==> config.mk <==
export PLATFORM = asap7
export DESIGN_NAME = dec_entry_decoder
export DESIGN_NICKNAME = d
export VERILOG_FILES = /design/src/rtl/dec_entry_decoder.sv
export SDC_FILE = /design/constraint.sdc
export NUM_CORES = 1
export LEC_CHECK = 0
export BUFFER_PORTS_ARGS = -buffer_cell BUFx3_ASAP7_75t_R
export CORE_ASPECT_RATIO = 1.5
export CORE_MARGIN = 1
export CORE_UTILIZATION = 57
export CORNER = TC
export CTS_CLUSTER_DIAMETER = 15
export DETAILED_ROUTE_END_ITERATION = 10
export HOLD_SLACK_MARGIN = 10.0
export MAX_ROUTING_LAYER = M5
export PLACE_DENSITY = 0.91
export SLEW_MARGIN = 20
export SYNTH_ARGS = -nofsm -noshare
export SYNTH_HDL_FRONTEND = slang
export SYNTH_SLANG_ARGS = --single-unit
==> constraint.sdc <==
# times in ps, capacitances in fF
create_clock -name clock -period 500 [get_ports clock]
set_input_delay 75 -clock clock [delete_from_list [all_inputs] [get_ports clock]]
set_output_delay 75 -clock clock [all_outputs]
set_load 1 [all_outputs]
==> src/rtl/dec_entry_decoder.sv <==
// dec_entry_decoder: decimal key entry to an 8-bit immediate; define DEC_ENTRY_DEBOUNCE_EN for per-key debounce
module dec_entry_decoder #(
  parameter int DEBOUNCE_CYCLES = 16,
  parameter int MAX_DIGITS = 3
) (
  input  logic       clock,
  input  logic       resetn,
  input  logic [3:0] digitIn,
  input  logic       keyPush,
  input  logic       keyEnter,
  input  logic       keyClear,
  output logic [7:0] immValue,
  output logic       immValid,
  output logic       overflow,
  output logic       badDigit,
  output logic [1:0] digitCount,
  output logic [9:0] entryValue
);
`ifdef DEC_ENTRY_DEBOUNCE_EN
  localparam bit DB_EN = 1'b1;
`else
  localparam bit DB_EN = 1'b0;
`endif
  typedef enum logic {IDLE, ENTRY} state_t;
  state_t state, state_n;
  logic [2:0] key, s1, s2, lvl, lvl_q, armed, ev;
  logic clr, ent, psh, accept, commit, reject;
  logic [9:0] acc_n;
  logic [1:0] cnt_n;
  logic [7:0] imm_n;
  logic ovf_n, valid_n, bad_n;
  assign key = {keyClear, keyEnter, keyPush};
  // armed stays low until a key is seen released, so a key held through reset yields no event
  always_ff @(posedge clock) begin
    if (!resetn) begin
      s1 <= '0;
      s2 <= '0;
      lvl_q <= '0;
      armed <= '0;
      ev <= '0;
    end else begin
      s1 <= key;
      s2 <= s1;
      lvl_q <= lvl;
      armed <= armed | (~key & ~lvl);
      ev <= lvl & ~lvl_q & armed;
    end
  end
  if (DB_EN && DEBOUNCE_CYCLES > 1) begin : g_db
    localparam int CW = $clog2(DEBOUNCE_CYCLES);
    for (genvar k = 0; k < 3; k++) begin : g_key
      logic [CW-1:0] cnt;
      logic lv;
      always_ff @(posedge clock) begin
        if (!resetn) begin
          cnt <= '0;
          lv <= 1'b0;
        end else if (s2[k] == lv) cnt <= '0;
        else if (cnt == CW'(DEBOUNCE_CYCLES - 1)) begin
          cnt <= '0;
          lv <= s2[k];
        end else cnt <= cnt + 1'b1;
      end
      assign lvl[k] = lv;
    end
  end else begin : g_nodb
    assign lvl = s2;
  end
  assign clr = ev[2];
  assign ent = ev[1] & ~ev[2];
  assign psh = ev[0] & ~ev[1] & ~ev[2];
  assign accept = psh && digitIn <= 4'd9 && digitCount < 2'(MAX_DIGITS);
  assign commit = ent && state == ENTRY && entryValue <= 10'd255;
  assign reject = ent && state == ENTRY && entryValue > 10'd255;
  always_ff @(posedge clock) begin
    if (!resetn) begin
      state <= IDLE;
      entryValue <= '0;
      digitCount <= '0;
      immValue <= '0;
      immValid <= 1'b0;
      badDigit <= 1'b0;
      overflow <= 1'b0;
    end else begin
      state <= state_n;
      entryValue <= acc_n;
      digitCount <= cnt_n;
      immValue <= imm_n;
      immValid <= valid_n;
      badDigit <= bad_n;
      overflow <= ovf_n;
    end
  end
  always_comb begin
    state_n = (clr || commit) ? IDLE : accept ? ENTRY : state;
  end
  always_comb begin
    acc_n = (clr || commit) ? 10'd0 :
            accept ? (entryValue << 3) + (entryValue << 1) + {6'd0, digitIn} : entryValue;
    cnt_n = (clr || commit) ? 2'd0 : accept ? digitCount + 2'd1 : digitCount;
    imm_n = commit ? entryValue[7:0] : immValue;
    ovf_n = (clr || commit) ? 1'b0 : reject ? 1'b1 : overflow;
    valid_n = commit;
    bad_n = psh && !accept;
  end
endmodule

==> reports/metrics.cfg, run 1 <==
[timing]
relSlewSlack = 0.576
drv_slew = 0
timing.fmax_mhz = 2290
worst_clock_skew_ps = 5.43
rsz0062_at_grt = no
period_share = 0.875
period_minus_slack_ps = 437
worstMarginPinSlew_ps = 136
hold_viol = 0
setup_viol = 0
fin_setup_tns_ps = 0

[global_routing]
grt_max_degree = 24
grt_pass1_wl_um = 789
grt_overflow = 0
grtUsageTotal = 0.0948
grt_pass1_vias = 1844

[drt]
first_iter_violations = 33
wl_per_cell_um = 1.42
m4_wirelength_um = 34
postRouteAntennaNets = 0
drtPass1Iterations = 4
wirelength_um = 463
drc_errors = 0
routed-wl-m3_um = 249
via_per_inst = 5.88
via_count = 1917
wl_m2_um = 160

[power_and_ir_drop]
p_total_uw = 172
peakVddDrop_v = 0.00417
p_leak_nw = 34.9
combPwrFrac = 0.063
p_int_uw = 131
p_seq_frac = 0.549
swShare = 0.238
switching_power_uw = 40.9
p_per_area_nw_per_um2 = 5020
pwr-share-clk = 0.388

[floorplanning]
die_x_um = 7.87
die-height_um = 10.8
initial_core_util = 0.585
core_area_um2 = 50.4
pin_count = 32
dieArea_um2 = 85.0
num_rows = 32

[synth]
syn-num-nets = 246
ys_top_cells_by_area = DFFHQNx1, XNOR2x2, OA211x2
synth_seq_area_share = 0.386
synth_common_cells = DFFHQNx1, INVx1, AND2x2
synth_top_cell_area_share = 0.386
synthCells = 235
ys_warn_count = 1
synth_seq_cells = 39
async_flop_share = 0
ys_types = 29
syn_area_um2 = 29.5
yosys.area.top_type = DFFHQNx1
synth_ff_type = DFFHQNx1
syn_area_per_cell_um2 = 0.125

[run]
drv_cap = 0

[place]
portBuffers = 31
place_congestion = 0.540
dp_hpwl_um = 356

[finish]
diodes = 0
area_growth_pct = 16.4
multi_input_area_um2 = 15.3
layout-drive-gt1-share = 0.420
nets = 272
utilization = 0.680
fillers = 282
seqCellArea_um2 = 11.4

[cts]
clkSlewWorstSetupHoldPaths_ps = 41
cts_sinks = 39
root_buffer = BUFx2
cts_made_buffers = 5
post-cts-setup-buffers = 0
cts_resized = 0
cts_hold_buffers = 0
clk_latency_ps = 55
cts.htree.levels = 2
cts_buffer_depth = 2
cts_tree = done

[setup_path]
crit_arrival_ps = 482
critical_path_class = reg -> reg
cp.required_ps = 544
critPathLaunchType = register
critical_path.endpoint_type = register
regToRegSetupSlack_ps = 63
cp_max_fo = 5

[outcome]
status = completed

[hold_path]
hp-class = in -> reg

logic make-up after synthesis:
group,after synthesis,share of synthesized area
and+or+nand+nor,74,0.224
buffers and inverters,53,0.0950
AOI/OAI and AO/OA,48,0.179
DFF,39,0.386
xor gates and xnor gates,17,0.0931
adders and majority gates,4,0.0228
layout by cell type, fill, tap and decap left out, drive strengths merged, types with 3 or more instances in the layout:
master  synthesis  routed
OA211          15      15
AND4            3       3
DFFHQN         39      39
OR2            10      10
NOR2            7       7
NAND2          14      14
AND2           18      18
BUF            13      38
AOI21           6       6
XNOR2          15      15
AND3           12      12
OA21            6       6
OAI21           5       5
INV            40      41
AO21           13      13
OR3             6       6
worst max-delay path, stage by stage, from the launching register on:
cell      delay, ps
DFFHQNx1         75
FAx1             95
FAx1             65
OR2x2            35
AO21x1           19
AO21x2           27
AO32x1           26
OA21x2           24
AND5x1           41
OR3x1            18
state kept, by name, summed over array words and instances, names as in the netlist:
signal and flops:
digitCount 2, immValue 8, ev 3, entryValue 10
state 1, badDigit 1, s1 3, immValid 1
lvl_q 3, overflow 1, armed 3, lvl 3
worst paths after layout:
kind / startpoint / endpoint / cells past startpoint
worst max-delay path: entryValue[0] / entryValue[8] / 9
worst max register to register: entryValue[0] / entryValue[8] / 9
worst min register to register: lvl_q[1] / ev[1] / 1
worst min-delay path: keyEnter / s1[1] / 2
cell type report:
| cell class | count | area share |
|---|---|---|
| Clock inverter | 2 | 0.0115 |
| Tap cell | 64 | 0.0544 |
| Multi-Input combinational cell | 143 | 0.446 |
| Sequential cell | 39 | 0.332 |
| Timing Repair Buffer | 32 | 0.0817 |
| Clock buffer | 6 | 0.0234 |
| Inverter | 40 | 0.0515 |
metrics by stage:
| step | hold WS (ps) | cell area [um2] | worst slack, ps | std cells |
|---|---|---|---|---|
| detailed placement | 51.3 | 33.1 | 42.2 | 318 |
| global placement | 50.6 | 33.1 | 53.6 | 318 |
| global route | 28.0 | 34.3 | 43.2 | 326 |
| finish | 32.6 | 34.3 | 62.7 | 326 |
| floorplan | 49.7 | 29.5 | 80.7 | 235 |
| CTS | 31.5 | 34.3 | 63.2 | 326 |
power groups by stage:
stage	registers, mW	clock network, mW	logic (mW)
after floorplan	0.0984	0	0.00852
after global placement	0.0988	0	0.0107
after detailed placement	0.0988	0	0.0108
after CTS	0.0946	0.0672	0.0109
after global routing	0.0947	0.0701	0.0114
final	0.0946	0.0667	0.0108
per-layer routing:
layer | global-route usage | up-vias | part of all wire
M6 | - | 0 | 0
M5 | 0.0301 | 0 | 0.041
M1 | - | 800 | -
M4 | 0.0202 | 17 | 0.073
M2 | 0.142 | 1019 | 0.35
M3 | 0.160 | 81 | 0.54
M7 | - | - | 0
Note: power is estimated with default switching activity, not from simulation.
==> run 2, diff against run 1 <==
- CTS_CLUSTER_SIZE: not set -> 10
- clock period: 500 -> 480 ps (I/O delays scaled with it)
==> run 2 against run 1 <==
Compared with the run above:
- final cell count grew 0.31%
- setup slack lost 23 ps
- flip-flop and latch count is the same
- clock skew grew 0.49 ps
- die area is the same
- worst hold slack lost 3.1 ps
- utilization shrank 0.87 points
- routed wire length is the same
- design area shrank 1.3%
- sequential power grew 4.1%
- count of clock-buffer cells in the layout is the same
- sequential share of layout area grew 0.43 points
- largest cell class unchanged
- highest routed layer unchanged
==> reports/metrics.cfg, run 2 (same netlist as run 1, synthesis figures left out) <==
[power_and_ir_drop]
p_leak_nw = 34.5  ; was 34.9 nW
p_per_area_nw_per_um2 = 4750  ; was 5020 nW/um2
peakVddDrop_v = 0.00334  ; was 0.00417 V

[timing]
relSlewSlack = 0.583  ; was 0.576
hold_viol = 0  ; unchanged
setup_viol = 0  ; unchanged
fin_setup_tns_ps = 0  ; unchanged
worst_clock_skew_ps = 5.92  ; was 5.43 ps
holdWs_ps = 29.4  ; was 32.6 ps
period_share = 0.918  ; was 0.875
timing.fmax_mhz = 2270  ; was 2290 MHz
rsz0062_at_grt = no  ; unchanged
setup_slack_ps = 39.3  ; was 62.7 ps
drv_slew = 0  ; unchanged
period_minus_slack_ps = 441  ; was 437 ps
worstMarginPinSlew_ps = 134  ; was 136 ps

[floorplanning]
pin_count = 32  ; unchanged
initial_core_util = 0.585  ; unchanged
dieArea_um2 = 85.0  ; unchanged
die-height_um = 10.8  ; unchanged
core_area_um2 = 50.4  ; unchanged
die_x_um = 7.87  ; unchanged
num_rows = 32  ; unchanged

[place]
pre_cts_slack_ps = 23.5  ; was 42.2 ps
place_congestion = 0.546  ; was 0.540
portBuffers = 31  ; unchanged
dp_hpwl_um = 362  ; was 356 um
placed_cell_area_um2 = 33.2  ; was 33.1 um2

[finish]
largest_register_ffs = 10  ; unchanged
fillers = 270  ; was 282
diodes = 0  ; unchanged
seqCellArea_um2 = 11.4  ; unchanged
multi_input_area_um2 = 15.3  ; unchanged
area_growth_pct = 14.9  ; was 16.4%
final_area_um2 = 33.8  ; was 34.3 um2
nets = 273  ; was 272
layout-drive-gt1-share = 0.422  ; was 0.420
reg_top3 = entryValue: 10 flops, immValue: 8 flops  ; unchanged
top_register = entryValue  ; unchanged
layout_common_cells = INVx1, DFFHQNx1, BUFx3  ; unchanged

[cts]
cts_tree = done  ; unchanged
cts_made_buffers = 5  ; unchanged
root_buffer = BUFx2  ; unchanged
post-cts-setup-buffers = 0  ; unchanged
clk_latency_ps = 56  ; was 55 ps
cts_hold_buffers = 0  ; unchanged
cts_buffer_depth = 2  ; unchanged
cts_sinks = 39  ; unchanged
clkSlewWorstSetupHoldPaths_ps = 41  ; about the same
cts_resized = 0  ; unchanged
cts.htree.levels = 2  ; unchanged

[global_routing]
grt_pass1_vias = 1822  ; was 1844
grt_pass1_wl_um = 778  ; was 789 um
grt_max_degree = 24  ; unchanged
grt_overflow = 0  ; unchanged
grtUsageTotal = 0.0961  ; was 0.0948

[setup_path]
critical_path_class = reg -> reg  ; unchanged
startpoint = entryValue[0]  ; unchanged
ff2ff_path_depth = 9  ; unchanged
r2r_end = entryValue[8]  ; unchanged
critical_path.endpoint_type = register  ; unchanged
cp.required_ps = 524  ; was 544 ps
cpMostUsedCell = FAx1  ; unchanged
cp_slowest_cell = FAx1  ; unchanged
cp_max_fo = 5  ; unchanged
r2r_start = entryValue[0]  ; unchanged
crit_arrival_ps = 484  ; was 482 ps
critPathLaunchType = register  ; unchanged
regToRegSetupSlack_ps = 39  ; was 63 ps
crit_chain = FAx1 > FAx1 > OR2x2 > AO21x1 > AO21x2 > AO32x1 > OA21x2 > AND5x1 > OR3x1  ; unchanged
endpoint = entryValue[8]  ; unchanged
max_stage_delay_ps = 97  ; was 95 ps

[drt]
via_count = 1938  ; was 1917
postRouteAntennaNets = 0  ; unchanged
via_per_inst = 5.93  ; was 5.88
first_iter_violations = 33  ; unchanged
drc_errors = 0  ; unchanged
drtPass1Iterations = 4  ; unchanged
wl_m2_um = 158  ; was 160 um
wirelength_um = 463  ; unchanged
wl_per_cell_um = 1.42  ; about the same
m4_wirelength_um = 33  ; was 34 um
routed-wl-m3_um = 250  ; was 249 um

[hold_path]
hold_path_startpoint = keyClear  ; was keyEnter
hp-class = in -> reg  ; unchanged
min_path_cells = 2  ; unchanged

[run]
drv_cap = 0  ; unchanged

[outcome]
status = completed  ; unchanged

run 2: power by group:
group | total, mW | internal, mW | switching (mW) | leakage (nW)
combinational | 0.0114 | 0.00589 | 0.00547 | 25.2
clock | 0.0509 | 0.0168 | 0.0341 | 0.708
sequential | 0.0985 | 0.0971 | 0.00145 | 8.62
total | 0.161 | 0.120 | 0.0410 | 34.5
run 2: metal layers:
layer	GRT usage	vias up	part of all wire
M7	-	-	0
M5	0.0321	0	0.045
M2	0.142	1028	0.34
M3	0.162	91	0.54
M6	-	0	0
M1	-	802	-
M4	0.0212	17	0.071
run 2: cell type report:
cell class,count,share of cell area
inverter,40,0.0521
tap,64,0.0551
sequential,39,0.336
clock buffer,6,0.0142
clock inverter,2,0.00560
timing repair buffer,33,0.0853
multi-input combinational,143,0.452
run 2: how the worst min path moves through the flow:
stage and end:
6_report s1[2], 5_1_grt s1[2], 4_1_cts s1[2], 3_5_place_dp ev[0]
3_3_place_gp ev[0], 2_1_floorplan ev[0]
run 2: stage by stage:
step | std cells | utilization | total power, mW
after floorplan | 235 | - | 0.111
after detailed placement | 319 | 0.658 | 0.114
after CTS | 327 | 0.672 | 0.161
after global placement | 319 | 0.658 | 0.114
after global routing | 327 | 0.672 | 0.165
final | 327 | 0.672 | 0.161
run 2: critical path, delay by kind of cell (launching register included):
| family | cells | cell delay [ps] |
|---|---|---|
| adders and majority gates | 2 | 163 |
| AOI/OAI and AO/OA | 4 | 97 |
| and+or+nand+nor | 3 | 95 |
| DFF | 1 | 74 |
==> run 3, diff against run 2 <==
- CELL_PAD_IN_SITES_DETAIL_PLACEMENT: not set -> 1
- CELL_PAD_IN_SITES_GLOBAL_PLACEMENT: not set -> 1
- CORE_UTILIZATION: 57 -> 45
- SKIP_LAST_GASP: not set -> 1
==> run 3 against run 2 <==
Compared with the run above:
- sequential share of layout area fell by 0.23 points
- count of clock-buffer cells in the layout did not move
- clock skew fell by 0.94 ps
- global-route usage fell by 1.1 points
- sequential power barely moved
- critical path depth did not move
- routed wire length rose by 9.3%
- design area rose by 0.69%
- register-to-register slack improved by 2 ps
- utilization fell by 14 points
- clock power rose by 4.3%
- critical path type unchanged
- highest routed layer unchanged
==> reports/metrics.cfg, run 3 (same netlist as run 1, synthesis figures left out) <==
[hold_path]
hp-class = in -> reg  ; unchanged

[cts]
cts_tree = done  ; unchanged
cts_buffer_depth = 2  ; unchanged
clk_latency_ps = 54  ; was 56 ps
cts_sinks = 39  ; unchanged
cts_resized = 0  ; unchanged
cts.htree.levels = 2  ; unchanged
cts_hold_buffers = 0  ; unchanged
post-cts-setup-buffers = 0  ; unchanged
cts_made_buffers = 5  ; unchanged
root_buffer = BUFx2  ; unchanged
clkSlewWorstSetupHoldPaths_ps = 37  ; was 41 ps

[finish]
final_cells = 334  ; was 327
seqCellArea_um2 = 11.4  ; unchanged
diodes = 0  ; unchanged
reg_top3 = entryValue: 10 flops, immValue: 8 flops  ; unchanged
largest_register_ffs = 10  ; unchanged
layout-drive-gt1-share = 0.420  ; was 0.422
layout_common_cells = INVx1, DFFHQNx1, BUFx3  ; unchanged
nets = 273  ; unchanged
final_area_um2 = 34.1  ; was 33.8 um2
multi_input_area_um2 = 15.3  ; unchanged
fillers = 484  ; was 270
area_growth_pct = 15.7  ; was 14.9%
top_register = entryValue  ; unchanged

[power_and_ir_drop]
p_int_uw = 124  ; was 120 uW
p_total_uw = 163  ; was 161 uW
switching_power_uw = 39.3  ; was 41.0 uW
peakVddDrop_v = 0.00116  ; was 0.00334 V
p_leak_nw = 34.6  ; was 34.5 nW
p_seq_frac = 0.604  ; was 0.613
swShare = 0.241  ; was 0.255
pwr-share-clk = 0.325  ; was 0.316
p_per_area_nw_per_um2 = 4790  ; was 4750 nW/um2
combPwrFrac = 0.070  ; was 0.071

[floorplanning]
die-height_um = 11.9  ; was 10.8 um
core_area_um2 = 63.5  ; was 50.4 um2
pin_count = 32  ; unchanged
die_x_um = 8.61  ; was 7.87 um
num_rows = 36  ; was 32
dieArea_um2 = 102  ; was 85.0 um2
initial_core_util = 0.464  ; was 0.585

[setup_path]
crit_chain = FAx1 > FAx1 > OR2x2 > AO21x1 > AO21x2 > AO32x1 > OA21x2 > AND5x1 > OR3x1  ; unchanged
max_stage_delay_ps = 97  ; about the same
crit_arrival_ps = 482  ; was 484 ps
cpMostUsedCell = FAx1  ; unchanged
critPathLaunchType = register  ; unchanged
cp.required_ps = 524  ; about the same
critical_path_class = reg -> reg  ; unchanged
cp_slowest_cell = FAx1  ; unchanged
critical_path.endpoint_type = register  ; unchanged
cp_max_fo = 5  ; unchanged

[global_routing]
grt_max_degree = 24  ; unchanged
grt_overflow = 0  ; unchanged
grtUsageTotal = 0.0848  ; was 0.0961
grt_pass1_vias = 1952  ; was 1822
grt_pass1_wl_um = 842  ; was 778 um

[place]
place_congestion = 0.529  ; was 0.546
dp_hpwl_um = 405  ; was 362 um
dp.cells = 327  ; was 319
portBuffers = 31  ; unchanged
placed_cell_area_um2 = 33.4  ; was 33.2 um2

[timing]
period_share = 0.914  ; was 0.918
relSlewSlack = 0.579  ; was 0.583
hold_viol = 0  ; unchanged
fin_setup_tns_ps = 0  ; unchanged
rsz0062_at_grt = no  ; unchanged
period_minus_slack_ps = 439  ; was 441 ps
worst_clock_skew_ps = 4.98  ; was 5.92 ps
timing.fmax_mhz = 2280  ; was 2270 MHz
drv_slew = 0  ; unchanged
setup_viol = 0  ; unchanged
worstMarginPinSlew_ps = 135  ; was 134 ps

[outcome]
status = completed  ; unchanged

[drt]
wl_m2_um = 196  ; was 158 um
first_iter_violations = 45  ; was 33
routed.top_layer = M5  ; unchanged
drc_errors = 0  ; unchanged
routed-wl-m3_um = 270  ; was 250 um
via_count = 1908  ; was 1938
via_per_inst = 5.71  ; was 5.93
drtPass1Iterations = 2  ; was 4
wl_per_cell_um = 1.51  ; was 1.42 um
m4_wirelength_um = 20  ; was 33 um
wirelength_um = 506  ; was 463 um
postRouteAntennaNets = 0  ; unchanged

[run]
drv_cap = 0  ; unchanged

-- run 3: per-layer routing --
layer / up-vias / global-route usage
M7: - / -
M6: 0 / -
M5: 0 / 0.0268
M4: 19 / 0.0158
M3: 58 / 0.150
M2: 1030 / 0.121
M1: 801 / -
-- run 3: layout make-up --
cell class / count / area share
multi-input cells: 143 / 0.448
flip-flops and latches: 39 / 0.334
repair buffers: 33 / 0.0847
well taps: 72 / 0.0616
inverters: 40 / 0.0518
clock buffers: 6 / 0.0167
clock inverters: 1 / 0.00300
-- run 3: power by group through the flow --
stage               registers (mW)  logic, mW  clock network (mW)
finish                      0.0986     0.0114              0.0531
global route                0.0987     0.0120              0.0566
CTS                         0.0986     0.0115              0.0538
detailed placement           0.103     0.0115                   0
global placement             0.103     0.0113                   0
floorplan                    0.102    0.00887                   0
-- run 3: path summary, 6_finish.rpt --
path	start	endpoint	slack, ps	depth (start not counted)
max	entryValue[0]	entryValue[8]	41	9
min	keyClear	s1[2]	32	2
max reg2reg	entryValue[0]	entryValue[8]	41	9
min reg2reg	lvl_q[1]	ev[1]	46	1
-- run 3: critical path: cells and delay by family (launching register included) --
family / cells / cell delay, ps
fa+ha+maj: 2 / 162
compound gates: 4 / 96
simple gates: 3 / 95
flops: 1 / 73
-- run 3: per-stage QoR --
step            util  worst slack, ps  hold slack, ps
2_1_floorplan      -             60.7            49.7
3_3_place_gp   0.526             33.6            50.7
3_5_place_dp   0.526             20.2            51.2
4_1_cts        0.537             41.6            30.3
5_1_grt        0.537             25.5            27.6
6_report       0.537             41.3            31.9
